==> src/rtl/id_ex_fwd_reg.sv <==
// ID/EX pipeline register with registered forwarding selects and load-use hazard detection.
// Optional saturating stall counter enabled by defining STALL_CNT_EN.
module id_ex_fwd_reg #(
  parameter int DATA_W = 32,
  parameter int REG_AW = 5
) (
  input  logic              clk,
  input  logic              rst,
  input  logic              flush,
  input  logic              id_valid,
  input  logic [REG_AW-1:0] id_rs,
  input  logic [REG_AW-1:0] id_rt,
  input  logic [REG_AW-1:0] id_rd,
  input  logic [DATA_W-1:0] id_rs_data,
  input  logic [DATA_W-1:0] id_rt_data,
  input  logic [DATA_W-1:0] id_imm,
  input  logic              id_reg_write,
  input  logic              id_mem_read,
  input  logic              exmem_reg_write,
  input  logic [REG_AW-1:0] exmem_rd,
  output logic              stall,
  output logic              ex_valid,
  output logic [DATA_W-1:0] ex_rs_data,
  output logic [DATA_W-1:0] ex_rt_data,
  output logic [DATA_W-1:0] ex_imm,
  output logic [REG_AW-1:0] ex_rd,
  output logic              ex_reg_write,
  output logic              ex_mem_read,
  output logic [1:0]        fwd_a,
  output logic [1:0]        fwd_b
`ifdef STALL_CNT_EN
  ,
  output logic [31:0]       stall_count
`endif
);

  logic              ex_valid_q;
  logic [DATA_W-1:0] ex_rs_data_q, ex_rt_data_q, ex_imm_q;
  logic [REG_AW-1:0] ex_rd_q;
  logic              ex_reg_write_q, ex_mem_read_q;
  logic [1:0]        fwd_a_q, fwd_b_q;
  logic [1:0]        fwd_a_d, fwd_b_d;
  logic              hz, bubble;
  logic              ex_hit_a, ex_hit_b, mem_hit_a, mem_hit_b;
  logic              ex_writes, mem_writes;

  assign ex_writes  = ex_valid_q & ex_reg_write_q & (ex_rd_q != '0);
  assign mem_writes = exmem_reg_write & (exmem_rd != '0);

  assign hz = ex_valid_q & ex_mem_read_q & (ex_rd_q != '0) & id_valid &
              ((ex_rd_q == id_rs) | (ex_rd_q == id_rt));
  assign stall  = hz & ~flush;
  assign bubble = flush | hz;

  assign ex_hit_a  = ex_writes  & (ex_rd_q  == id_rs);
  assign ex_hit_b  = ex_writes  & (ex_rd_q  == id_rt);
  assign mem_hit_a = mem_writes & (exmem_rd == id_rs);
  assign mem_hit_b = mem_writes & (exmem_rd == id_rt);

  // The nearer producer (currently in EX) takes precedence over EX/MEM.
  always_comb begin
    fwd_a_d = 2'd0;
    fwd_b_d = 2'd0;
    if (ex_hit_a)       fwd_a_d = 2'd2;
    else if (mem_hit_a) fwd_a_d = 2'd1;
    if (ex_hit_b)       fwd_b_d = 2'd2;
    else if (mem_hit_b) fwd_b_d = 2'd1;
  end

  always_ff @(posedge clk or posedge rst) begin
    if (rst) begin
      ex_valid_q     <= 1'b0;
      ex_rs_data_q   <= '0;
      ex_rt_data_q   <= '0;
      ex_imm_q       <= '0;
      ex_rd_q        <= '0;
      ex_reg_write_q <= 1'b0;
      ex_mem_read_q  <= 1'b0;
      fwd_a_q        <= 2'd0;
      fwd_b_q        <= 2'd0;
    end else if (bubble) begin
      // Data registers hold; only control is cleared.
      ex_valid_q     <= 1'b0;
      ex_reg_write_q <= 1'b0;
      ex_mem_read_q  <= 1'b0;
      fwd_a_q        <= 2'd0;
      fwd_b_q        <= 2'd0;
    end else begin
      ex_valid_q     <= id_valid;
      ex_rs_data_q   <= id_rs_data;
      ex_rt_data_q   <= id_rt_data;
      ex_imm_q       <= id_imm;
      ex_rd_q        <= id_rd;
      ex_reg_write_q <= id_valid & id_reg_write;
      ex_mem_read_q  <= id_valid & id_mem_read;
      fwd_a_q        <= fwd_a_d;
      fwd_b_q        <= fwd_b_d;
    end
  end

`ifdef STALL_CNT_EN
  logic [31:0] stall_count_q;

  always_ff @(posedge clk or posedge rst) begin
    if (rst)
      stall_count_q <= '0;
    else if (stall && (stall_count_q != 32'hFFFF_FFFF))
      stall_count_q <= stall_count_q + 32'd1;
  end

  assign stall_count = stall_count_q;
`endif

  assign ex_valid     = ex_valid_q;
  assign ex_rs_data   = ex_rs_data_q;
  assign ex_rt_data   = ex_rt_data_q;
  assign ex_imm       = ex_imm_q;
  assign ex_rd        = ex_rd_q;
  assign ex_reg_write = ex_reg_write_q;
  assign ex_mem_read  = ex_mem_read_q;
  assign fwd_a        = fwd_a_q;
  assign fwd_b        = fwd_b_q;

endmodule

==> config.mk <==
export PLATFORM = asap7
export DESIGN_NAME = id_ex_fwd_reg
export DESIGN_NICKNAME = d
export VERILOG_FILES = /design/src/rtl/id_ex_fwd_reg.sv
export SDC_FILE = /design/constraint.sdc
export NUM_CORES = 1
export LEC_CHECK = 0
export ABC_AREA = 0
export BUFFER_PORTS_ARGS = -buffer_cell BUFx4_ASAP7_75t_R
export CAP_MARGIN = 30
export CORE_UTILIZATION = 38
export CORNER = BC
export CTS_BUF_LIST = BUFx16f_ASAP7_75t_R
export DETAILED_ROUTE_END_ITERATION = 10
export HOLD_SLACK_MARGIN = 2.0
export PLACE_DENSITY_LB_ADDON = 0.08
export SYNTH_ARGS = -nofsm -noshare
export SYNTH_HDL_FRONTEND = slang
export SYNTH_SLANG_ARGS = --single-unit
==> constraint.sdc <==
# times in ps, capacitances in fF
create_clock -name clk -period 221 [get_ports clk]
set_input_delay 0 -clock clk [delete_from_list [all_inputs] [get_ports clk]]
set_output_delay 0 -clock clk [all_outputs]
set_load 1 [all_outputs]
==> flow_summary.json, run 1 <==
{
  "run_status": "complete, but fails checks",
  "grt_start_max_net_pins": 58,
  "num-fill-cells": 1156,
  "detailedPlacementHpwl_um": 1659,
  "rsz_0062_raised_after_global_routing": "true",
  "max-clock-path-buffers": 2,
  "p_int_uw": 1421,
  "syn_area_um2": 83.43,
  "dieArea_um2": 282.8,
  "setup_total_negative_slack_ps": -458.6,
  "final_cell_mix": "BUFx4_ASAP7_75t_R (230), INVx1_ASAP7_75t_R (212), BUFx2_ASAP7_75t_R (174)",
  "worst-path-max-fanout": 12,
  "power_switching_share_pct": 28.69,
  "number_of_i_o_pins": 232,
  "worst_ep_arrival_time_ps": 259,
  "worst_slack_ps": -7.513,
  "synthDominantCellAreaShare_pct": 49.07,
  "max_capacitance_violation_count": 0,
  "num-nets-final": 1258,
  "hold_path.class": "input pin to flop",
  "setup_violations": 99,
  "m4RoutedLength_um": 221,
  "layout.cells.most_common": "BUFx4_ASAP7_75t_R",
  "ant_nets": 0,
  "grt_use_total_pct": 9.909,
  "design.core.area_um2": 214.9,
  "clock_power_share_pct": 33.5,
  "num_vias": 7441,
  "final_max_slew_violation_count": 0,
  "vias_per_cell": 5.962,
  "place_ws_ps": 2.187,
  "synth_seq_area_share_pct": 49.07,
  "p_sw_uw": 572.0,
  "detailed_routing_wirelength_on_m2_um": 820,
  "multiInputGateArea_um2": 29.22,
  "port_buffers": 231,
  "fp.dieW_um": 16.82,
  "final.setup_skew_ps": 2.613,
  "grt_first_pass_wirelength_um": 3629,
  "ctsRootBufferMaster": "BUFx16f_ASAP7_75t_R",
  "flow.area_growth_from_synthesis_pct": 60.07,
  "max-slew-margin-rel_pct": 59.31,
  "power-per-cell-area_nw_per_um2": 14930,
  "synth-warning-count": 1,
  "drt_first_iter_violations": 138,
  "route.detailed.drc": 0,
  "vias_in_the_first_global_route": 7610,
  "syn_avg_cell_area_um2": 0.1359,
  "die_height_um": 16.82,
  "cellLeakagePower_uw": 0.07176,
  "cts.htree.levels": 3,
  "worstSkewPairLatency_ps": 38,
  "count_of_mapped_cells_out_of_synthesis": 614,
  "wl_per_cell_um": 1.832,
  "initial_utilization_pct": 38.81,
  "dr.pass1.iters": 4,
  "drt-total-wl_um": 2286,
  "yosys.area.top_type": "DFFASRHQNx1_ASAP7_75t_R",
  "critical_path_required_ps": 252,
  "placedInstanceArea_um2": 114.1,
  "clkSlewWorstSetupHoldPaths_ps": 14,
  "combinationalPowerShare_pct": 29.2,
  "report.final.hold_viol_count": 0,
  "finalCritPeriodShare_pct": 103.4,
  "synth.lib_cells_used.distinct": 24,
  "critPathCaptureType": "flop",
  "critPathLaunchType": "flop",
  "maximum_vdd_drop_mv": 6.121,
  "critical_path_class": "flop to flop",
  "finalCriticalPeriod_ps": 228.5,
  "final_area_um2": 133.5,
  "clkSinkCount": 108,
  "seq_power_share_pct": 37.3,
  "yosys_register_bits": 108,
  "row_count": 54,
  "tritoncts_buffers": 9,
  "layout.area.seq_um2": 40.94,
  "globalRoute.totalOverflow": 0,
  "tritoncts": "built",
  "wl_m3_um": 1115,
  "share_of_final_layout_standard_cells_stronger_than_drive_strength_1_pct": 51.49,
  "synth_area_leaders": "DFFASRHQNx1_ASAP7_75t_R (49%), AOI21x1_ASAP7_75t_R (14%), OA211x2_ASAP7_75t_R (14%), INVx1_ASAP7_75t_R (11%), XNOR2x2_ASAP7_75t_R (2.7%)",
  "max_freq_mhz": 4376,
  "failing_checks": "negative setup slack",
  "slew_of_the_pin_with_the_lowest_slew_margin_ps": 130.2,
  "gp_routability_congestion": 0.5594,
  "diodes": 0
}
[cell type report]
type                       instances  area share, %
clock buffer                       9          2.162
clock inverter                     7         0.3385
inverter                         212          6.966
multi-input combinational        246          21.88
sequential                       108          30.66
tap                              108          2.358
tie                              108          3.538
timing repair buffer             450          32.10
[stage by stage]
stage	util, %	hold slack [ps]	total power [uW]	instances
6_report	62.13	3.682	1993	1248
5_1_grt	62.13	2.771	2052	1248
4_1_cts	61.84	2.038	1997	1246
3_5_place_dp	53.09	18.66	1243	1042
3_3_place_gp	53.09	18.52	1238	1042
2_1_floorplan	-	-1.215	1012	721
[critical path: stages (launching register included)]
cell,delay [ps]
DFFASRHQNx1_ASAP7_75t_R,48
XNOR2x2_ASAP7_75t_R,28
OR5x1_ASAP7_75t_R,35
OA21x2_ASAP7_75t_R,21
BUFx6f_ASAP7_75t_R,18
OAI21x1_ASAP7_75t_R,18
BUFx6f_ASAP7_75t_R,22
BUFx12f_ASAP7_75t_R,18
AOI21x1_ASAP7_75t_R,8
[sequential cells by signal (all words and copies together) (netlist names)]
register	count
ex_valid	1
fwd_a	2
fwd_b	2
ex_rt_data	32
ex_imm	32
ex_reg_write	1
ex_mem_read	1
ex_rs_data	32
ex_rd	5
[cells by family after synthesis]
| family | Yosys count | synth area share [%] |
|---|---|---|
| xor+xnor | 17 | 3.321 |
| buf+inv | 259 | 16.04 |
| other cells | 1 | 0.05243 |
| simple gates | 21 | 2.429 |
| flops | 108 | 49.07 |
| compound gates | 208 | 29.08 |
[power groups by stage]
stage,sequential (uW),clock [uW],combinational [uW]
after detailed placement,755,0,488
after floorplan,751,0,261
after global placement,755,0,484
final,744,668,581
after CTS,744,677,576
after global routing,747,696,609
[timing repair]
action,in CTS,in global routing
setup buffers,12,0
setup endpoints to repair,21,106
resized for setup,29,10
pin swaps,9,17
cloned,3,1
hold endpoints to repair,137,2
hold buffers,173,1
[worst paths after layout]
kind                                       start  slack (ps)  cells past startpoint                         end
min                                id_rt_data[1]           4                      5   ex_rt_data[1]$_DFFE_PP0N_
max                         ex_rd[2]$_DFFE_PP0N_          -8                      8   ex_rs_data[4]$_DFFE_PP0N_
max in group asynchronous                    rst         128                      5      ex_imm[31]$_DFFE_PP0N_
min in group asynchronous                    rst          10                      4  ex_rt_data[28]$_DFFE_PP0N_
min reg2reg                ex_imm[8]$_DFFE_PP0N_          39                      1       ex_imm[8]$_DFFE_PP0N_
max reg2reg                 ex_rd[2]$_DFFE_PP0N_          -8                      8   ex_rs_data[4]$_DFFE_PP0N_
[Yosys cell counts]
library cell	n
AND4x1_ASAP7_75t_R	3
XNOR2x2_ASAP7_75t_R	14
AO221x1_ASAP7_75t_R	1
OAI22x1_ASAP7_75t_R	1
OA211x2_ASAP7_75t_R	101
AND3x1_ASAP7_75t_R	4
OR4x1_ASAP7_75t_R	2
BUFx3_ASAP7_75t_R	12
OR2x2_ASAP7_75t_R	1
AND5x1_ASAP7_75t_R	2
AO21x1_ASAP7_75t_R	1
DFFASRHQNx1_ASAP7_75t_R	108
OR5x1_ASAP7_75t_R	2
INVx1_ASAP7_75t_R	212
AOI21x1_ASAP7_75t_R	101
OR3x1_ASAP7_75t_R	2
BUFx6f_ASAP7_75t_R	7
XNOR2x1_ASAP7_75t_R	3
NOR2x1_ASAP7_75t_R	4
BUFx2_ASAP7_75t_R	28
TIEHIx1_ASAP7_75t_R	1
OAI21x1_ASAP7_75t_R	1
AND2x2_ASAP7_75t_R	1
OA21x2_ASAP7_75t_R	2
[per-layer routing]
metal  part of all wire, %  GRT usage, %  up-vias
M7                       0             0        -
M6                       0             0        0
M5                     5.6         3.918        0
M4                     9.7         3.685      142
M3                      49         20.18      460
M2                      36         20.76     3984
M1                       -             -     2855
No activity file was read; power rests on OpenSTA's default activity.
==> run 2: changes to the inputs <==
--- a/config.mk
+++ b/config.mk
@@ -8,12 +8,14 @@
 export ABC_AREA = 0
 export BUFFER_PORTS_ARGS = -buffer_cell BUFx4_ASAP7_75t_R
 export CAP_MARGIN = 30
+export CORE_MARGIN = 1
 export CORE_UTILIZATION = 38
 export CORNER = BC
 export CTS_BUF_LIST = BUFx16f_ASAP7_75t_R
 export DETAILED_ROUTE_END_ITERATION = 10
 export HOLD_SLACK_MARGIN = 2.0
 export PLACE_DENSITY_LB_ADDON = 0.08
+export REMOVE_ABC_BUFFERS = 1
 export SYNTH_ARGS = -nofsm -noshare
 export SYNTH_HDL_FRONTEND = slang
 export SYNTH_SLANG_ARGS = --single-unit
==> run 2 against run 1 <==
The run still ends with negative setup slack unresolved. Worst hold slack got worse by 2.4 ps. Die area did not move. Clock skew down 0.087 ps. Power fell by 0.72%. Worst setup slack lost 3.3 ps. Clock power is 0.7% lower. Sequential share of layout area is 0.28 points higher. Critical endpoint is now ex_imm[6]$_DFFE_PP0N_. Non-clock buffer count shrank 25.
==> flow_summary.json, run 2 (synthesis results as in run 1) <==
{
  "final_max_slew_violation_count": 0,
  "final.setup_skew_ps": 2.527,
  "stdcell_count": 1221,
  "diodes": 0,
  "hold_path.class": "input pin to flop",
  "tritoncts": "built",
  "reg2reg_from": "ex_rd[1]$_DFFE_PP0N_",
  "wl_per_cell_um": 1.845,
  "worstSkewPairLatency_ps": 38,
  "globalRoute.totalOverflow": 0,
  "gp_routability_congestion": 0.5731,
  "finalCriticalPeriod_ps": 231.8,
  "drt-total-wl_um": 2253,
  "row_count": 54,
  "drt_first_iter_violations": 131,
  "share_of_final_layout_standard_cells_stronger_than_drive_strength_1_pct": 50.67,
  "final_cell_mix": "BUFx4_ASAP7_75t_R (230), INVx1_ASAP7_75t_R (210), BUFx2_ASAP7_75t_R (147)",
  "place_ws_ps": -4.510,
  "die_height_um": 16.82,
  "initial_utilization_pct": 38.81,
  "power-per-cell-area_nw_per_um2": 14950,
  "dieArea_um2": 282.8,
  "max-slew-margin-rel_pct": 27.99,
  "clkSlewWorstSetupHoldPaths_ps": 14,
  "ff2ff_path_depth": 9,
  "wl_m3_um": 1115,
  "fp.dieW_um": 16.82,
  "finalCritPeriodShare_pct": 104.9,
  "max-clock-path-buffers": 2,
  "num-nets-final": 1233,
  "flow.area_growth_from_synthesis_pct": 58.63,
  "detailed_routing_wirelength_on_m2_um": 811,
  "vias_per_cell": 6.079,
  "m4RoutedLength_um": 190,
  "ctsRootBufferMaster": "BUFx16f_ASAP7_75t_R",
  "number_of_cells_after_detailed_placement": 1044,
  "route.detailed.drc": 0,
  "r2r-end": "ex_imm[6]$_DFFE_PP0N_",
  "num_vias": 7422,
  "flop2flop_setup_slack_ps": -11,
  "failing_checks": "negative setup slack",
  "number_of_i_o_pins": 232,
  "grt_first_pass_wirelength_um": 3575,
  "worst_slack_ps": -10.81,
  "worst-path-max-fanout": 11,
  "setup_violations": 103,
  "slew_of_the_pin_with_the_lowest_slew_margin_ps": 230.4,
  "hold_slack_ps": 1.310,
  "run_status": "complete, but fails checks",
  "worst_case_hold_path_end_point": "ex_rt_data[5]$_DFFE_PP0N_",
  "min_path_cells": 5,
  "critical_path_required_ps": 253,
  "rsz_0062_raised_after_global_routing": "true",
  "critical_path_class": "flop to flop",
  "critPathCaptureType": "flop",
  "maximum_vdd_drop_mv": 6.117,
  "cts.htree.levels": 3,
  "tritoncts_buffers": 9,
  "port_buffers": 231,
  "ant_nets": 0,
  "timing.hold.worst.start": "id_rt_data[5]",
  "clkSinkCount": 108,
  "report.final.hold_viol_count": 0,
  "grt_start_max_net_pins": 109,
  "worst_ep_arrival_time_ps": 264,
  "layout.cells.most_common": "BUFx4_ASAP7_75t_R",
  "cellLeakagePower_uw": 0.07166,
  "detailedPlacementHpwl_um": 1601,
  "vias_in_the_first_global_route": 7452,
  "power_uw": 1979,
  "max_freq_mhz": 4314,
  "design.core.area_um2": 214.9,
  "grt_use_total_pct": 9.754,
  "max_capacitance_violation_count": 0,
  "worstSetupStartpoint": "ex_rd[1]$_DFFE_PP0N_",
  "critPathLaunchType": "flop",
  "dr.pass1.iters": 4
}
[run 2: cell types whose count changed in the layout (fill, tap and decap cells not counted)]
cell | before | now
NOR2x1_ASAP7_75t_R | 3 | 1
BUFx3_ASAP7_75t_R | 19 | 17
INVx3_ASAP7_75t_R | 0 | 1
BUFx12f_ASAP7_75t_R | 10 | 13
NOR2x2_ASAP7_75t_R | 1 | 3
INVx4_ASAP7_75t_R | 1 | 0
INVx1_ASAP7_75t_R | 212 | 210
BUFx6f_ASAP7_75t_R | 15 | 16
BUFx2_ASAP7_75t_R | 174 | 147
[run 2: worst max-delay path by stage]
stage | end | slack (ps) | depth (start not counted)
floorplan | fwd_a[1]$_DFF_PP0_ | -480 | 5
global placement | ex_rt_data[7]$_DFFE_PP0N_ | -0.1 | 8
detailed placement | ex_imm[14]$_DFFE_PP0N_ | -5 | 8
CTS | stall | -6 | 7
global route | ex_rt_data[24]$_DFFE_PP0N_ | -17 | 9
finish | ex_imm[6]$_DFFE_PP0N_ | -11 | 9
[run 2: power by group]
part           switching (uW)  total, uW  internal, uW
registers                56.6        745           688
clock network             283        663           380
logic                     226        571           345
total                     566       1980          1410
[run 2: repair_timing]
item | in CTS | in global routing
cloned | 4 | 1
pin swaps | 23 | 4
hold buffers | 145 | 2
endpoints found under the setup margin | 100 | 106
hold endpoints to repair | 116 | 2
setup buffers | 11 | 0
resized for setup | 34 | 9
[run 2: metrics by stage]
step	instance area, um2	utilization [%]	setup TNS (ps)
after floorplan	84.00	-	-47205
after global placement	114.4	53.23	-0.3223
after detailed placement	114.4	53.23	-153.1
after CTS	131.7	61.26	-324.8
after global routing	132.3	61.57	-1426
final	132.3	61.57	-758.8
[run 2: critical path, stage by stage, from the launching register on]
cell and delay [ps]:
DFFASRHQNx1_ASAP7_75t_R 44, BUFx3_ASAP7_75t_R 20, XNOR2x1_ASAP7_75t_R 15, OR5x1_ASAP7_75t_R 36
OA21x2_ASAP7_75t_R 20, BUFx6f_ASAP7_75t_R 18, OAI21x1_ASAP7_75t_R 15, BUFx6f_ASAP7_75t_R 20
BUFx6f_ASAP7_75t_R 19, AOI21x1_ASAP7_75t_R 9
[run 2: routing by layer]
layer	up-vias	GRT usage, %
M1	2802	-
M5	2	3.644
M2	3984	20.80
M4	142	3.073
M6	0	0
M7	-	0
M3	492	20.16
[run 2: final cells by class]
type / count / area (um2)
tie: 108 / 4.724
clock inverter: 5 / 0.3499
tap: 108 / 3.149
inverter: 212 / 9.302
clock buffer: 9 / 2.887
sequential: 108 / 40.94
timing repair buffer: 425 / 41.66
fill: 1151 / 82.60
multi-input combinational: 246 / 29.34
==> run 3: changes to the inputs <==
==> constraint.sdc (replaced) <==
# times in ps, capacitances in fF
create_clock -name clk -period 221 [get_ports clk]
set_input_delay 44.2 -clock clk [delete_from_list [all_inputs] [get_ports clk]]
set_output_delay 44.2 -clock clk [all_outputs]
set_load 1 [all_outputs]
==> run 3 against run 2 <==
The run still ends with negative setup slack unresolved. Utilization fell by 4.9 points. Maximum frequency decreased by 8.6%. Sequential cell count unchanged. First-iteration DRC count is 20% lower. Clock skew fell by 0.32 ps. Combinational power is 9.8% lower. Count of clock-buffer cells in the layout did not move. Critical path type is now flop to output port. Largest power group unchanged.
==> flow_summary.json, run 3 (synthesis results as in run 1) <==
{
  "wl_per_cell_um": 1.980,
  "critPathSlowestCell": "DFFASRHQNx1_ASAP7_75t_R",
  "number_of_cells_after_detailed_placement": 1055,
  "num-nets-final": 1093,
  "worst_slack_ps": -32.73,
  "dieArea_um2": 282.8,
  "setup.worst_path.end": "stall",
  "critical_path_class": "flop to output port",
  "max_freq_mhz": 3941,
  "failing_checks": "negative setup slack",
  "gp_routability_congestion": 0.5732,
  "critPathCaptureType": "output port",
  "tritoncts_buffers": 9,
  "max-clock-path-buffers": 2,
  "worst-path-max-fanout": 4,
  "drt_first_iter_violations": 105,
  "die_height_um": 16.82,
  "route.detailed.drc": 0,
  "flow.area_growth_from_synthesis_pct": 46.07,
  "stdcell_count": 1081,
  "report.final.hold_viol_count": 0,
  "slew_of_the_pin_with_the_lowest_slew_margin_ps": 79.39,
  "power-per-cell-area_nw_per_um2": 15810,
  "ant_nets": 0,
  "design.core.area_um2": 214.9,
  "row_count": 54,
  "wl_m3_um": 1025,
  "number_of_i_o_pins": 232,
  "m4RoutedLength_um": 190,
  "ff2ff_path_depth": 10,
  "drt-total-wl_um": 2140,
  "combinationalPowerShare_pct": 26.7,
  "vias_in_the_first_global_route": 6737,
  "power_switching_share_pct": 28.80,
  "ctsRootBufferMaster": "BUFx16f_ASAP7_75t_R",
  "critical_path_required_ps": 177,
  "maximum_vdd_drop_mv": 8.405,
  "cpPeakStageDelay_ps": 51,
  "diodes": 0,
  "final_cell_mix": "BUFx4_ASAP7_75t_R (230), INVx1_ASAP7_75t_R (210), DFFASRHQNx1_ASAP7_75t_R (108), TIEHIx1_ASAP7_75t_R (108)",
  "hold_path.class": "input pin to flop",
  "grt_use_total_pct": 9.174,
  "flop2flop_setup_slack_ps": -25,
  "max-slew-margin-rel_pct": 75.19,
  "placedInstanceArea_um2": 115.6,
  "grt_first_pass_wirelength_um": 3363,
  "final_area_um2": 121.9,
  "run_status": "complete, but fails checks",
  "r2r-end": "ex_rs_data[7]$_DFFE_PP0N_",
  "maxUsedRoutingLayer": "M5",
  "worst_ep_arrival_time_ps": 210,
  "crit_chain": "XNOR2x2, OR5x1, OA21x2, OR2x2, NOR2x1, BUFx4f",
  "cts.htree.levels": 3,
  "detailedPlacementHpwl_um": 1610,
  "num_vias": 6801,
  "clkSinkCount": 108,
  "worstSetupStartpoint": "ex_rd[2]$_DFFE_PP0N_",
  "tritoncts": "built",
  "finalCriticalPeriod_ps": 253.7,
  "fp.dieW_um": 16.82,
  "p_int_uw": 1372,
  "cellLeakagePower_uw": 0.06426,
  "final_max_slew_violation_count": 0,
  "critPathLaunchType": "flop",
  "port_buffers": 231,
  "initial_utilization_pct": 38.81,
  "dr.pass1.iters": 3,
  "seq_power_share_pct": 38.5,
  "final.setup_skew_ps": 2.209,
  "setup_violations": 106,
  "max_capacitance_violation_count": 0,
  "vias_per_cell": 6.291,
  "finalCritPeriodShare_pct": 114.8,
  "grt_start_max_net_pins": 60,
  "globalRoute.totalOverflow": 0,
  "p_sw_uw": 555.0,
  "rsz_0062_raised_after_global_routing": "true",
  "worstSkewPairLatency_ps": 37,
  "layout.cells.most_common": "BUFx4_ASAP7_75t_R",
  "clkSlewWorstSetupHoldPaths_ps": 10,
  "share_of_final_layout_standard_cells_stronger_than_drive_strength_1_pct": 43.27,
  "reg2reg_from": "ex_rd[2]$_DFFE_PP0N_",
  "clock_power_share_pct": 34.7,
  "detailed_routing_wirelength_on_m2_um": 797
}
## run 3: changes by cell type in the layout (fill, tap and decap cells not counted), moves of 3 or more
| cell | change |
|---|---|
| BUFx2_ASAP7_75t_R | -147 |
| BUFx3_ASAP7_75t_R | +7 |
| NOR2x1_ASAP7_75t_R | +3 |
| NOR2x2_ASAP7_75t_R | -3 |
## run 3: metal layers
metal	GRT usage, %	vias to the layer above
M4	2.809	146
M2	20.41	3680
M7	0	-
M5	3.702	0
M6	0	0
M1	-	2523
M3	18.12	452
## run 3: cell type report
type                    count  area (um2)
fillers                  1224       93.08
flip-flops and latches    108       40.94
repair buffers            285       31.41
multi-input cells         246       29.07
inverters                 212       9.302
tie cells                 108       4.724
well taps                 108       3.149
clock buffers               9       2.887
clock inverters             5      0.3791
## run 3: how the worst min path moves through the flow
stage	start	endpoint	slack, ps	cells past startpoint
2_1_floorplan	ex_imm[0]$_DFFE_PP0N_	ex_imm[0]$_DFFE_PP0N_	38	1
3_3_place_gp	ex_imm[11]$_DFFE_PP0N_	ex_imm[11]$_DFFE_PP0N_	39	1
3_5_place_dp	ex_rs_data[27]$_DFFE_PP0N_	ex_rs_data[27]$_DFFE_PP0N_	39	1
4_1_cts	id_valid	ex_valid$_DFF_PP0_	22	2
5_1_grt	id_reg_write	ex_reg_write$_DFF_PP0_	21	2
6_report	id_reg_write	ex_reg_write$_DFF_PP0_	24	2
## run 3: critical path: cells and delay by family (launching register included)
family	cells	cell delay (ps)
AO/OA/AOI/OAI	1	17
XOR/XNOR	1	28
buffers and inverters	1	13
flip-flops	1	51
AND/OR/NAND/NOR	3	63
## run 3: power groups by stage
stage | registers (uW) | clock network, uW | logic, uW
6_report | 743 | 669 | 515
5_1_grt | 746 | 696 | 541
4_1_cts | 744 | 674 | 514
3_5_place_dp | 755 | 0 | 495
3_3_place_gp | 754 | 0 | 491
2_1_floorplan | 755 | 0 | 248
## run 3: metrics by stage
stage | hold WS [ps] | setup WS (ps) | util (%) | setup TNS, ps | power (uW)
finish | 23.77 | -32.73 | 56.70 | -1934 | 1927
floorplan | 38.04 | -479.6 | - | -49661 | 1003
global route | 20.74 | -40.02 | 56.70 | -2866 | 1983
CTS | 21.61 | -35.39 | 56.42 | -1857 | 1932
detailed placement | 39.29 | -16.61 | 53.79 | -1281 | 1250
global placement | 39.03 | -15.60 | 53.79 | -1120 | 1245
## run 3: what timing repair did
| item | in CTS | in global routing |
|---|---|---|
| setup endpoints to repair | 102 | 106 |
| gates resized for setup | 27 | 5 |
| gates cloned | 3 | 3 |
| pin swaps | 7 | 4 |
| hold buffers | 0 | 0 |
| setup buffers | 5 | 1 |
